### config.mk
export PLATFORM = asap7
export DESIGN_NAME = pingpong_rd_ctrl_flat
export DESIGN_NICKNAME = d
export VERILOG_FILES = /design/src/rtl/pingpong_pkg.sv /design/src/rtl/pingpong_rd_ctrl_if.sv /design/src/rtl/pp_skid_fifo.sv /design/src/rtl/pingpong_rd_ctrl.sv /design/src/flat_wrapper.sv
export SDC_FILE = /design/constraint.sdc
export NUM_CORES = 1
export LEC_CHECK = 0
export CORE_ASPECT_RATIO = 0.75
export CORE_MARGIN = 1
export CORE_UTILIZATION = 56
export CORNER = WC
export DETAILED_ROUTE_END_ITERATION = 8
export DONT_BUFFER_PORTS = 1
export HOLD_SLACK_MARGIN = 12.0
export PLACE_DENSITY_LB_ADDON = 0.08
export SYNTH_ARGS = -nofsm -noshare
export SYNTH_HDL_FRONTEND = slang
export SYNTH_SLANG_ARGS = --single-unit
export TNS_END_PERCENT = 100
### constraint.sdc
# times in ps, capacitances in fF
create_clock -name clk -period 380 [get_ports clk]
set_clock_uncertainty 15 [all_clocks]
set_input_delay 19 -clock clk [delete_from_list [all_inputs] [get_ports clk]]
set_output_delay 19 -clock clk [all_outputs]
set_load 0.5 [all_outputs]
### src/rtl/pingpong_pkg.sv
`default_nettype none
// ------------------------------------------------------------------
// pingpong_pkg : bank-select encoding and read FSM state encoding
// Rev 1.0
// ------------------------------------------------------------------
package pingpong_pkg;

  // Shared with the write-side select so both halves agree on polarity
  localparam logic BANK1 = 1'b1;
  localparam logic BANK2 = 1'b0;

  typedef enum logic [1:0] {
    IDLE  = 2'd0,
    READ  = 2'd1,
    DRAIN = 2'd2
  } state_t;

endpackage
`default_nettype wire

### src/rtl/pingpong_rd_ctrl_if.sv
`default_nettype none
// ------------------------------------------------------------------
// pingpong_rd_ctrl_if : bank handshake, read port and output stream
// Rev 1.0
// ------------------------------------------------------------------
interface pingpong_rd_ctrl_if #(
  parameter int DATA_WIDTH = 8,
  parameter int ADDR_WIDTH = 4
);
  logic                  wr_done1;
  logic                  wr_done2;
  logic                  full1;
  logic                  full2;
  logic [ADDR_WIDTH-1:0] rd_addr;
  logic                  rd_en1;
  logic                  rd_en2;
  logic [DATA_WIDTH-1:0] din1;
  logic [DATA_WIDTH-1:0] din2;
  logic                  sl_dout;
  logic [DATA_WIDTH-1:0] dout;
  logic                  dout_vld;
  logic                  dout_rdy;
  logic                  ovf;

  modport slave (
    input  wr_done1, wr_done2, din1, din2, dout_rdy,
    output full1, full2, rd_addr, rd_en1, rd_en2, sl_dout, dout, dout_vld, ovf
  );

  modport master (
    output wr_done1, wr_done2, din1, din2, dout_rdy,
    input  full1, full2, rd_addr, rd_en1, rd_en2, sl_dout, dout, dout_vld, ovf
  );
endinterface
`default_nettype wire

### src/rtl/pp_skid_fifo.sv
`default_nettype none
// ------------------------------------------------------------------
// pp_skid_fifo : 2-entry output skid buffer, head entry drives o_data
// Rev 1.0
// ------------------------------------------------------------------
module pp_skid_fifo #(
  parameter int DATA_WIDTH = 8
) (
  input  wire                   clk,
  input  wire                   rst,
  input  wire                   i_push,
  input  wire                   i_pop,
  input  wire  [DATA_WIDTH-1:0] i_data,
  output logic [DATA_WIDTH-1:0] o_data,
  output logic [1:0]            o_count
);
  logic [DATA_WIDTH-1:0] r_mem [2];
  logic                  r_wr_ptr;
  logic                  r_rd_ptr;
  logic [1:0]            r_count;
  logic                  w_do_pop;
  logic                  w_do_push;

  assign w_do_pop  = i_pop && (r_count != 2'd0);
  assign w_do_push = i_push && ((r_count != 2'd2) || w_do_pop);

  always_ff @(posedge clk or posedge rst) begin
    if (rst) begin
      r_mem[0] <= '0;
      r_mem[1] <= '0;
      r_wr_ptr <= 1'b0;
      r_rd_ptr <= 1'b0;
      r_count  <= 2'd0;
    end else begin
      if (w_do_push) begin
        r_mem[r_wr_ptr] <= i_data;
        r_wr_ptr        <= ~r_wr_ptr;
      end
      if (w_do_pop) begin
        r_rd_ptr <= ~r_rd_ptr;
      end
      case ({w_do_push, w_do_pop})
        2'b10:   r_count <= r_count + 2'd1;
        2'b01:   r_count <= r_count - 2'd1;
        default: r_count <= r_count;
      endcase
    end
  end

  assign o_data  = r_mem[r_rd_ptr];
  assign o_count = r_count;
endmodule
`default_nettype wire

### src/rtl/pingpong_rd_ctrl.sv
`default_nettype none
// ------------------------------------------------------------------
// pingpong_rd_ctrl : reads filled ping-pong banks in strict alternation
// Rev 1.0
// ------------------------------------------------------------------
module pingpong_rd_ctrl
  import pingpong_pkg::*;
#(
  parameter int DATA_WIDTH = 8,
  parameter int DEPTH      = 16,
  parameter int ADDR_WIDTH = 4
) (
  input wire                clk,
  input wire                rst,
  pingpong_rd_ctrl_if.slave bus
);
  localparam logic [ADDR_WIDTH-1:0] c_LAST_ADDR = ADDR_WIDTH'(DEPTH - 1);

  state_t                r_state;
  state_t                w_next;
  logic                  r_sl;
  logic                  r_full1;
  logic                  r_full2;
  logic                  r_ovf;
  logic                  r_inflight;
  logic                  r_inflight_bank;
  logic [ADDR_WIDTH-1:0] r_rd_addr;
  logic [1:0]            w_count;
  logic [2:0]            w_occ;
  logic                  w_vld;
  logic                  w_pop;
  logic                  w_credit;
  logic                  w_issue;
  logic                  w_release;
  logic                  w_sel_full;
  logic                  w_rel1;
  logic                  w_rel2;
  logic [DATA_WIDTH-1:0] w_push_data;
  logic [DATA_WIDTH-1:0] w_fifo_data;

  assign w_vld       = (w_count != 2'd0);
  assign w_pop       = w_vld && bus.dout_rdy;
  // Buffered plus in-flight words must stay within the two FIFO slots
  assign w_occ       = {1'b0, w_count} + {2'b00, r_inflight};
  assign w_credit    = w_occ < (3'd2 + {2'b00, w_pop});
  assign w_sel_full  = (r_sl == BANK1) ? r_full1 : r_full2;
  assign w_rel1      = w_release && (r_sl == BANK1);
  assign w_rel2      = w_release && (r_sl == BANK2);
  assign w_push_data = (r_inflight_bank == BANK1) ? bus.din1 : bus.din2;

  always_ff @(posedge clk or posedge rst) begin
    if (rst) r_state <= IDLE;
    else     r_state <= w_next;
  end

  always_comb begin
    w_next    = r_state;
    w_issue   = 1'b0;
    w_release = 1'b0;
    case (r_state)
      IDLE: begin
        if (w_sel_full) w_next = READ;
      end
      READ: begin
        w_issue = w_credit;
        if (w_credit && (r_rd_addr == c_LAST_ADDR)) w_next = DRAIN;
      end
      DRAIN: begin
        // Release only once the final word has landed in the FIFO
        if (!r_inflight) begin
          w_release = 1'b1;
          w_next    = IDLE;
        end
      end
      default: w_next = IDLE;
    endcase
  end

  always_ff @(posedge clk or posedge rst) begin
    if (rst) begin
      r_sl            <= BANK1;
      r_full1         <= 1'b0;
      r_full2         <= 1'b0;
      r_ovf           <= 1'b0;
      r_inflight      <= 1'b0;
      r_inflight_bank <= BANK1;
      r_rd_addr       <= '0;
    end else begin
      r_inflight      <= w_issue;
      r_inflight_bank <= r_sl;
      if (r_state == IDLE) begin
        r_rd_addr <= '0;
      end else if (w_issue) begin
        r_rd_addr <= (r_rd_addr == c_LAST_ADDR) ? '0 : r_rd_addr + ADDR_WIDTH'(1);
      end
      if (w_release) r_sl <= ~r_sl;
      r_full1 <= bus.wr_done1 || (r_full1 && !w_rel1);
      r_full2 <= bus.wr_done2 || (r_full2 && !w_rel2);
      if ((bus.wr_done1 && r_full1 && !w_rel1) || (bus.wr_done2 && r_full2 && !w_rel2)) begin
        r_ovf <= 1'b1;
      end
    end
  end

  pp_skid_fifo #(
    .DATA_WIDTH(DATA_WIDTH)
  ) u_fifo (
    .clk    (clk),
    .rst    (rst),
    .i_push (r_inflight),
    .i_pop  (w_pop),
    .i_data (w_push_data),
    .o_data (w_fifo_data),
    .o_count(w_count)
  );

  assign bus.full1    = r_full1;
  assign bus.full2    = r_full2;
  assign bus.ovf      = r_ovf;
  assign bus.sl_dout  = r_sl;
  assign bus.rd_addr  = r_rd_addr;
  assign bus.rd_en1   = w_issue && (r_sl == BANK1);
  assign bus.rd_en2   = w_issue && (r_sl == BANK2);
  assign bus.dout     = w_fifo_data;
  assign bus.dout_vld = w_vld;
endmodule
`default_nettype wire

### src/flat_wrapper.sv
// flat-port wrapper written by rule: the top's interface ports become plain ports
module pingpong_rd_ctrl_flat import pingpong_pkg::*;
#(
  parameter int DATA_WIDTH = 8,
  parameter int DEPTH      = 16,
  parameter int ADDR_WIDTH = 4
)
  (clk, rst, bus_wr_done1, bus_wr_done2, bus_din1, bus_din2, bus_dout_rdy, bus_full1, bus_full2, bus_rd_addr, bus_rd_en1, bus_rd_en2, bus_sl_dout, bus_dout, bus_dout_vld, bus_ovf);
  pingpong_rd_ctrl_if #(.DATA_WIDTH(DATA_WIDTH), .ADDR_WIDTH(ADDR_WIDTH)) bus_i ();
  input wire clk;
  input wire rst;
  input wire logic [$bits(bus_i.wr_done1)-1:0] bus_wr_done1;
  input wire logic [$bits(bus_i.wr_done2)-1:0] bus_wr_done2;
  input wire logic [$bits(bus_i.din1)-1:0] bus_din1;
  input wire logic [$bits(bus_i.din2)-1:0] bus_din2;
  input wire logic [$bits(bus_i.dout_rdy)-1:0] bus_dout_rdy;
  output wire logic [$bits(bus_i.full1)-1:0] bus_full1;
  output wire logic [$bits(bus_i.full2)-1:0] bus_full2;
  output wire logic [$bits(bus_i.rd_addr)-1:0] bus_rd_addr;
  output wire logic [$bits(bus_i.rd_en1)-1:0] bus_rd_en1;
  output wire logic [$bits(bus_i.rd_en2)-1:0] bus_rd_en2;
  output wire logic [$bits(bus_i.sl_dout)-1:0] bus_sl_dout;
  output wire logic [$bits(bus_i.dout)-1:0] bus_dout;
  output wire logic [$bits(bus_i.dout_vld)-1:0] bus_dout_vld;
  output wire logic [$bits(bus_i.ovf)-1:0] bus_ovf;
  assign bus_i.wr_done1 = bus_wr_done1;
  assign bus_i.wr_done2 = bus_wr_done2;
  assign bus_i.din1 = bus_din1;
  assign bus_i.din2 = bus_din2;
  assign bus_i.dout_rdy = bus_dout_rdy;
  assign bus_full1 = bus_i.full1;
  assign bus_full2 = bus_i.full2;
  assign bus_rd_addr = bus_i.rd_addr;
  assign bus_rd_en1 = bus_i.rd_en1;
  assign bus_rd_en2 = bus_i.rd_en2;
  assign bus_sl_dout = bus_i.sl_dout;
  assign bus_dout = bus_i.dout;
  assign bus_dout_vld = bus_i.dout_vld;
  assign bus_ovf = bus_i.ovf;
  pingpong_rd_ctrl #(.DATA_WIDTH(DATA_WIDTH), .DEPTH(DEPTH), .ADDR_WIDTH(ADDR_WIDTH)) u_core (.clk(clk), .rst(rst), .bus(bus_i));
endmodule
==> impl_metrics.ini, run 1 <==
[run_status]
outcome = completed

[finish]
register_area_um2 = 12.13
drive_above_1_share = 0.4436
layout_common_cells = BUFx2 (69), DFFASRHQNx1 (32), TIEHIx1 (32)
multi_input_area_um2 = 11.71
fillers = 226
final_common_cell = BUFx2
n_antenna_cell = 0
area_growth_pct = 28.25
fin_nets = 295

[power]
switchingPower_uw = 150.5
p_leak_uw = 0.2992
pwr-share-seq = 0.374
pwr_density_cell_nw_per_um2 = 12480
total_power_uw = 408.7
p_clk_frac = 0.115
p_int_uw = 257.9
sw_frac_of_total = 0.3682
ir_worst_vdd_v = 0.004541
pwr-share-comb = 0.511

[yosys]
synth_cell_type_count = 25
syn_avg_cell_area_um2 = 0.1411
yosysTopAreaCellShare = 0.4749
synth_cells = 181
ys_seq_area_frac = 0.4749
ys_warn_count = 1
synth_top_cell_by_area = DFFASRHQNx1
synth-seq-cells = 32
syn_area_um2 = 25.54
synthTopCellsByArea = DFFASRHQNx1 (47%), OA21x2 (11%), NAND2x1 (8.9%)

[setup_path]
startpoint = u_core.u_fifo.o_count[1]
crit_type = reg2reg
worstReg2RegEnd = u_core.bus.rd_addr[2]
r2r_start = u_core.u_fifo.o_count[1]
worstPathMaxFanout = 5
arrival_ps = 409
critPathLaunchType = flip-flop
r2r_cells = 5
end_kind = flip-flop
cp-endpoint = u_core.bus.rd_addr[2]
critical_path_required_ps = 419
r2r_setup_slack_ps = 10

[clock_network]
root_buffer = BUFx2
htreeDepth = 2
cts_sinks = 32
clkTransAtPathRegs_ps = 45
cts_max_path_buffers = 2
cts_tree = done
insertion_delay_ps = 76
cts_buffers = 5
cts_resized = 0

[drt]
routed_wl_um = 520
drtPass1Iterations = 4
num_vias = 1955
remaining_drc_errors = 0
wire_per_inst_um = 1.640
ant_nets = 0
drt-initial-drc-count = 47
vias_per_cell = 6.167

[die]
ioPinCount = 40
die_x_um = 9.798
rows = 21
design.die.area_um2 = 76.90
initial_core_util = 0.5834
core_area_um2 = 43.78
fp.dieH_um = 7.849

[grt]
first_global_vias = 1801
grt_max_degree = 21
grt-ovfl-total = 0
grt_pass1_wl_um = 819
track_usage = 0.08510

[sta]
setup_viol = 0
tns_ps = 0
fin_crit_ps = 369.7
fin_crit_sh = 0.9730
drv_slew = 0
hold_violations = 0
relSlewSlack = 0.5655
fmax_mhz = 2705
rsz0062_at_grt = false
tightest_slew_ps = 139.0

[place]
port_buffers = 0
gp_congestion = 0.5412
dp_hpwl_um = 337.9

[min_path]
hp-class = in2async

[job]
cap_viol_max_count = 0
[per-stage QoR]
| step | utilization | worst slack, ps | instance area [µm²] | hold WS (ps) | instances |
|---|---|---|---|---|---|
| after floorplan | - | 12.02 | 26.90 | 18.94 | 212 |
| after global placement | 0.6394 | 30.58 | 27.99 | 18.34 | 253 |
| final | 0.7483 | 10.27 | 32.76 | 22.60 | 317 |
| after CTS | 0.7349 | 2.804 | 32.18 | 12.50 | 309 |
| after global routing | 0.7483 | 0.01599 | 32.76 | 21.37 | 317 |
| after detailed placement | 0.6394 | 21.27 | 27.99 | 19.24 | 253 |
[flip-flops by register name, summed over array words and instances (netlist names)]
register and cells:
u_core.bus.full1 1, u_core.bus.full2 1, u_core.bus.ovf 1, u_core.bus.rd_addr 4, u_core.bus.sl_dout 1, u_core.r_inflight 1, u_core.r_inflight_bank 1, u_core.r_state 2
u_core.u_fifo.o_count 2, u_core.u_fifo.r_mem 16, u_core.u_fifo.r_rd_ptr 1, u_core.u_fifo.r_wr_ptr 1
[cell usage after synthesis, drive strengths merged]
| cell type | number |
|---|---|
| AOI21 | 3 |
| NAND2 | 27 |
| AND3 | 7 |
| NOR2 | 5 |
| XNOR2 | 4 |
| AND2 | 11 |
| OR2 | 2 |
| OAI21 | 1 |
| OR4 | 2 |
| INV | 24 |
| OA211 | 1 |
| OR5 | 1 |
| DFFASRHQN | 32 |
| AO211 | 2 |
| TIEHI | 1 |
| AO221 | 2 |
| BUF | 7 |
| AO21 | 19 |
| OA21 | 28 |
| AND4 | 2 |
[per-layer routing]
| metal | wire length (µm) | global-route usage | share of wire |
|---|---|---|---|
| M5 | 26 | 0.02852 | 0.050 |
| M6 | 0 | 0 | 0 |
| M2 | 182 | 0.1891 | 0.35 |
| M3 | 242 | 0.1605 | 0.47 |
| M4 | 69 | 0.04223 | 0.13 |
| M7 | 0 | 0 | 0 |
[power by group through the flow]
stage	registers (µW)	clock network [µW]	logic, µW
floorplan	149	0	181
global placement	155	0	187
detailed placement	155	0	190
CTS	153	47.0	201
global route	155	50.0	218
finish	153	46.9	209
[timing repair]
item | in CTS | in global routing
setup endpoints to repair | 2 | 2
setup buffers | 1 | 6
endpoints found under the hold margin | 46 | 3
cloned | 0 | 0
hold buffers | 47 | 2
[area by class of cell]
cell class / instances / share of cell area
timing repair buffer: 62 / 0.1380
inverter: 24 / 0.03338
multi-input combinational: 117 / 0.3574
sequential: 32 / 0.3703
tap: 42 / 0.03738
tie: 32 / 0.04272
clock buffer: 8 / 0.02092
[worst min-delay path by stage]
stage | cells past startpoint | slack, ps | end
3_5_place_dp | 1 | 19 | u_core.u_fifo.r_mem[9]
2_1_floorplan | 1 | 19 | u_core.bus.full1
4_1_cts | 4 | 12 | u_core.u_fifo.r_mem[14]
6_report | 5 | 23 | u_core.u_fifo.o_count[0]
5_1_grt | 5 | 21 | u_core.u_fifo.r_mem[0]
3_3_place_gp | 1 | 18 | u_core.u_fifo.r_mem[15]
[worst max-delay path, stage by stage, from the launching register on]
cell and delay, ps:
DFFASRHQNx1 124, AO21x1 48, BUFx2 32, AOI21x1 36, AO21x1 47, AO221x1 45
[cells by family after synthesis]
family                 Yosys count  synth area share
AND/OR/NAND/NOR                 57            0.2032
AO/OA/AOI/OAI                   56            0.2300
flip-flops                      32            0.4749
buffers and inverters           31           0.06507
XOR/XNOR                         4           0.02511
other                            1          0.001712
Note: power is estimated with default switching activity, not from simulation.
==> run 2: changes to the inputs <==
CELL_PAD_IN_SITES_DETAIL_PLACEMENT = 0   (was unset)
CELL_PAD_IN_SITES_GLOBAL_PLACEMENT = 1   (was unset)
CORE_UTILIZATION = 44   (was 56)
==> impl_metrics.ini, run 2 (synthesis results as in run 1) <==
[setup_path]
startpoint = u_core.r_inflight
crit_type = reg2reg
cpMaxStageDelayCell = DFFASRHQNx1
r2r_start = u_core.r_inflight
slowest_delay_ps = 119
crit_chain = BUFx2, AO211x2, NAND2x1, OA21x2
worstPathMaxFanout = 16
crit_buf_inv = 1
end_kind = flip-flop
critPathTopFamily = flip-flops
critical_path_required_ps = 412
critPathLaunchType = flip-flop
arrival_ps = 397

[min_path]
hp-start = bus_din2[5]
hp-class = in2reg

[place]
dp_hpwl_um = 350.5
port_buffers = 0
gp_congestion = 0.5195

[drt]
wire_per_inst_um = 1.611
num_vias = 1923
routed_wl_um = 514
drtPass1Iterations = 3
remaining_drc_errors = 0
vias_per_cell = 6.028
ant_nets = 0
drt-initial-drc-count = 29

[finish]
drive_above_1_share = 0.4354
regMostFlops = u_core.u_fifo.r_mem
n_antenna_cell = 0
fin_nets = 291
layout_common_cells = BUFx2 (65), DFFASRHQNx1 (32), TIEHIx1 (32)
largest_reg_flops = 16
area_growth_pct = 27.80
final_common_cell = BUFx2

[power]
total_power_uw = 406.1
p_leak_uw = 0.2941
ir_worst_vdd_v = 0.002932
pwr_density_cell_nw_per_um2 = 12440

[sta]
fmax_mhz = 2739
setup_viol = 0
hold_violations = 0
fin_crit_sh = 0.9608
relSlewSlack = 0.5335
drv_slew = 0
fin_crit_ps = 365.1
tightest_slew_ps = 149.3
rsz0062_at_grt = false
tns_ps = 0

[grt]
first_global_vias = 1831
track_usage = 0.07121
grt-ovfl-total = 0
grt_max_degree = 22
grt_pass1_wl_um = 827

[die]
core_area_um2 = 56.69
rows = 24
design.die.area_um2 = 92.85
fp.dieH_um = 8.599
initial_core_util = 0.4506
ioPinCount = 40
die_x_um = 10.80

[clock_network]
insertion_delay_ps = 74
cts_tree = done
cts_buffers = 5
htreeDepth = 2
clkTransAtPathRegs_ps = 46
cts_sinks = 32
cts_max_path_buffers = 2
root_buffer = BUFx2

[job]
cap_viol_max_count = 0

[run_status]
outcome = completed
==> run 2: cell type report <==
type                       count  area (µm²)
fill                         308       24.04
clock buffer                   8      0.6853
tie                           32       1.400
inverter                      24       1.094
timing repair buffer          58       4.228
tap                           48       1.400
multi-input combinational    117       11.71
sequential                    32       12.13
==> run 2: power by group <==
part,total (µW),switching (µW),internal (µW)
Combinational,207,94.0,112
Clock,46.6,25.3,21.3
Sequential,153,29.1,124
==> run 2: tightest hold or removal path, cell delays in order <==
cell    delay [ps]
AND2x2          25
AO21x1          28
BUFx2           30
OA21x2          35
==> run 2: worst paths after layout <==
kind / end / slack (ps) / depth (start not counted)
worst max-delay path: u_core.u_fifo.r_mem[9] / 15 / 4
max in group asynchronous: u_core.r_inflight_bank / 225 / 5
worst min register to register: u_core.u_fifo.r_mem[5] / 88 / 2
min in group asynchronous: u_core.u_fifo.r_mem[3] / 23 / 5
worst min-delay path: u_core.u_fifo.r_mem[5] / 17 / 4
worst max register to register: u_core.u_fifo.r_mem[9] / 15 / 4
==> run 2: what timing repair did <==
| item | in CTS | in global routing |
|---|---|---|
| gates resized for setup | 0 | 0 |
| hold endpoints to repair | 47 | 3 |
| hold buffers | 44 | 2 |
| setup endpoints to repair | 2 | 3 |
| setup buffers | 1 | 4 |
==> run 2: metal layers <==
layer / GRT usage / vias to the layer above / wire length, µm
M5: 0.03004 / 0 / 27
M6: 0 / 0 / 0
M4: 0.03825 / 25 / 55
M1: - / 737 / -
M2: 0.1616 / 1059 / 203
M3: 0.1231 / 102 / 227
M7: 0 / - / 0
==> run 2: per-stage QoR <==
step	area [µm²]	setup WS [ps]	util	cells	hold WS, ps
after detailed placement	28.24	21.88	0.4982	260	19.27
final	32.64	14.90	0.5759	319	16.62
after floorplan	26.90	12.02	-	212	18.94
after CTS	32.21	1.532	0.5682	313	12.14
after global placement	28.24	26.97	0.4982	260	19.15
after global routing	32.64	0.3925	0.5759	319	12.29
==> run 3: changes to the inputs <==
ABC_AREA = 1   (was unset)
CORE_UTILIZATION = 45   (was 44)
SKIP_CTS_REPAIR_TIMING = 1   (was unset)
==> impl_metrics.ini, run 3 <==
[drt]
wire_per_inst_um = 1.483
drt-initial-drc-count = 21
num_vias = 1925
drtPass1Iterations = 3
vias_per_cell = 5.596
ant_nets = 0
routed_wl_um = 510
remaining_drc_errors = 0

[finish]
final_common_cell = BUFx2
layout_common_cells = BUFx2 (78), DFFASRHQNx1 (32), TIEHIx1 (32)
final_cells = 344
fillers = 310
n_antenna_cell = 0
register_area_um2 = 12.13
area_growth_pct = 32.73
drive_above_1_share = 0.3784
regMostFlops = u_core.u_fifo.r_mem
multi_input_area_um2 = 12.12
largest_reg_flops = 16
fin_nets = 316

[clock_network]
cts_max_path_buffers = 2
cts_tree = done
cts_sinks = 32
insertion_delay_ps = 76
clkTransAtPathRegs_ps = 49
cts_buffers = 5
root_buffer = BUFx2
htreeDepth = 2

[yosys]
synth_cells = 185
synthTopCellsByArea = DFFASRHQNx1 (46%), OAI21x1 (10%), NAND2x1 (7.9%)
synth-seq-cells = 32
ys_warn_count = 1
synth_cell_type_count = 24
synth-main-ff-cell = DFFASRHQNx1
synth_commonest_cells = DFFASRHQNx1 (32), INVx1 (26), NAND2x1 (24)
syn_area_um2 = 26.51
synthArstFlopShare = 1.000
yosysTopAreaCellShare = 0.4576
synth_top_cell_by_area = DFFASRHQNx1
ys_seq_area_frac = 0.4576
synth.most_common_cell = DFFASRHQNx1
syn_avg_cell_area_um2 = 0.1433

[setup_path]
crit_chain = BUFx3, AOI21x1, AOI21x1, NAND2x2, NOR2x1
crit_buf_inv = 1
cp.depth = 5
r2r_setup_slack_ps = 0.2
slowest_delay_ps = 117
critPathLaunchType = flip-flop
critical_path_required_ps = 346
worstPathMaxFanout = 4
startpoint = u_core.u_fifo.o_count[1]
worstReg2RegEnd = u_core.bus.rd_addr[3]
critPathTopFamily = flip-flops
path_common_cell = AOI21x1
arrival_ps = 350
cp-endpoint = bus_rd_en2
crit_type = reg2out
end_kind = primary output
r2r_cells = 8
r2r_start = u_core.u_fifo.o_count[1]
cpMaxStageDelayCell = DFFASRHQNx1

[sta]
relSlewSlack = 0.5142
setup_slack_ps = -4.341
tightest_slew_ps = 155.5
rsz0062_at_grt = true
fin_crit_ps = 384.3
holdWs_ps = 18.31
hold_violations = 0
fmax_mhz = 2602
fin_crit_sh = 1.011
setup_viol = 2
tns_ps = -7.872
drv_slew = 0

[die]
design.die.area_um2 = 93.92
rows = 24
die_x_um = 10.86
fp.dieH_um = 8.647
initial_core_util = 0.4647
core_area_um2 = 57.04
ioPinCount = 40

[grt]
grt_max_degree = 24
grt-ovfl-total = 0
first_global_vias = 1600
track_usage = 0.06298
grt_pass1_wl_um = 747

[min_path]
hp-class = in2async

[power]
ir_worst_vdd_v = 0.003118
p_clk_frac = 0.143
switchingPower_uw = 167.5
p_int_uw = 259.9
total_power_uw = 427.8
pwr-share-comb = 0.510
p_leak_uw = 0.3345
pwr_density_cell_nw_per_um2 = 12160
pwr-share-seq = 0.347
sw_frac_of_total = 0.3917

[job]
cap_viol_max_count = 0

[place]
port_buffers = 0
post-place-ws_ps = 8.760
dp_hpwl_um = 359.4
gp_congestion = 0.5241
dp_cells = 266

[run_status]
outcome = finished with violations
violations = negative setup slack
==> run 3: kinds of logic (layout without fill, tap and decap cells) <==
logic type / Yosys count / count (layout) / synth area share
buf+inv: 34 / 114 / 0.08361
compound gates: 52 / 52 / 0.2140
xor+xnor: 5 / 5 / 0.03025
simple gates: 61 / 61 / 0.2129
other cells: 1 / 32 / 0.001650
flops: 32 / 32 / 0.4576
==> run 3: worst register-to-register path: stages (launching register included) <==
cell	delay [ps]
DFFASRHQNx1	110
BUFx3	45
OAI21x1	25
AOI21x1	37
NAND2x2	27
BUFx2	38
INVx3	19
NAND2x1	20
OAI21x1	15
==> run 3: power by group through the flow <==
stage | sequential, µW | combinational [µW] | clock [µW]
floorplan | 147 | 172 | 0
global placement | 154 | 172 | 0
detailed placement | 155 | 176 | 0
CTS | 152 | 176 | 61.9
global route | 151 | 231 | 64.8
finish | 149 | 218 | 61.2
==> run 3: worst min path at each step <==
stage	start	end	slack, ps	cells past startpoint
after global routing	rst	u_core.u_fifo.r_mem[2]	16	5
final	rst	u_core.u_fifo.r_mem[11]	18	5
after detailed placement	bus_wr_done1	u_core.bus.ovf	14	2
after CTS	bus_wr_done1	u_core.bus.ovf	-79	2
after floorplan	bus_dout_rdy	u_core.u_fifo.o_count[1]	12	2
after global placement	bus_wr_done1	u_core.bus.ovf	14	2
==> run 3: through the flow <==
step	util	area (µm²)
floorplan	-	27.86
global placement	0.5084	29.00
detailed placement	0.5084	29.00
CTS	0.5251	29.95
global route	0.6168	35.18
finish	0.6168	35.18
==> run 3: metal layers <==
layer  GRT usage  wire length, µm  share of wire
M4       0.03161               36          0.071
M3        0.1103              248           0.49
M6             0                0              0
M2        0.1466              209           0.41
M5       0.02184               15          0.029
M7             0                0              0
==> run 3: layout make-up <==
type	count	area share
inverter	27	0.03481
timing repair buffer	79	0.1695
tap	48	0.03978
clock buffer	8	0.02694
tie	32	0.03978
multi-input combinational	118	0.3444
sequential	32	0.3448
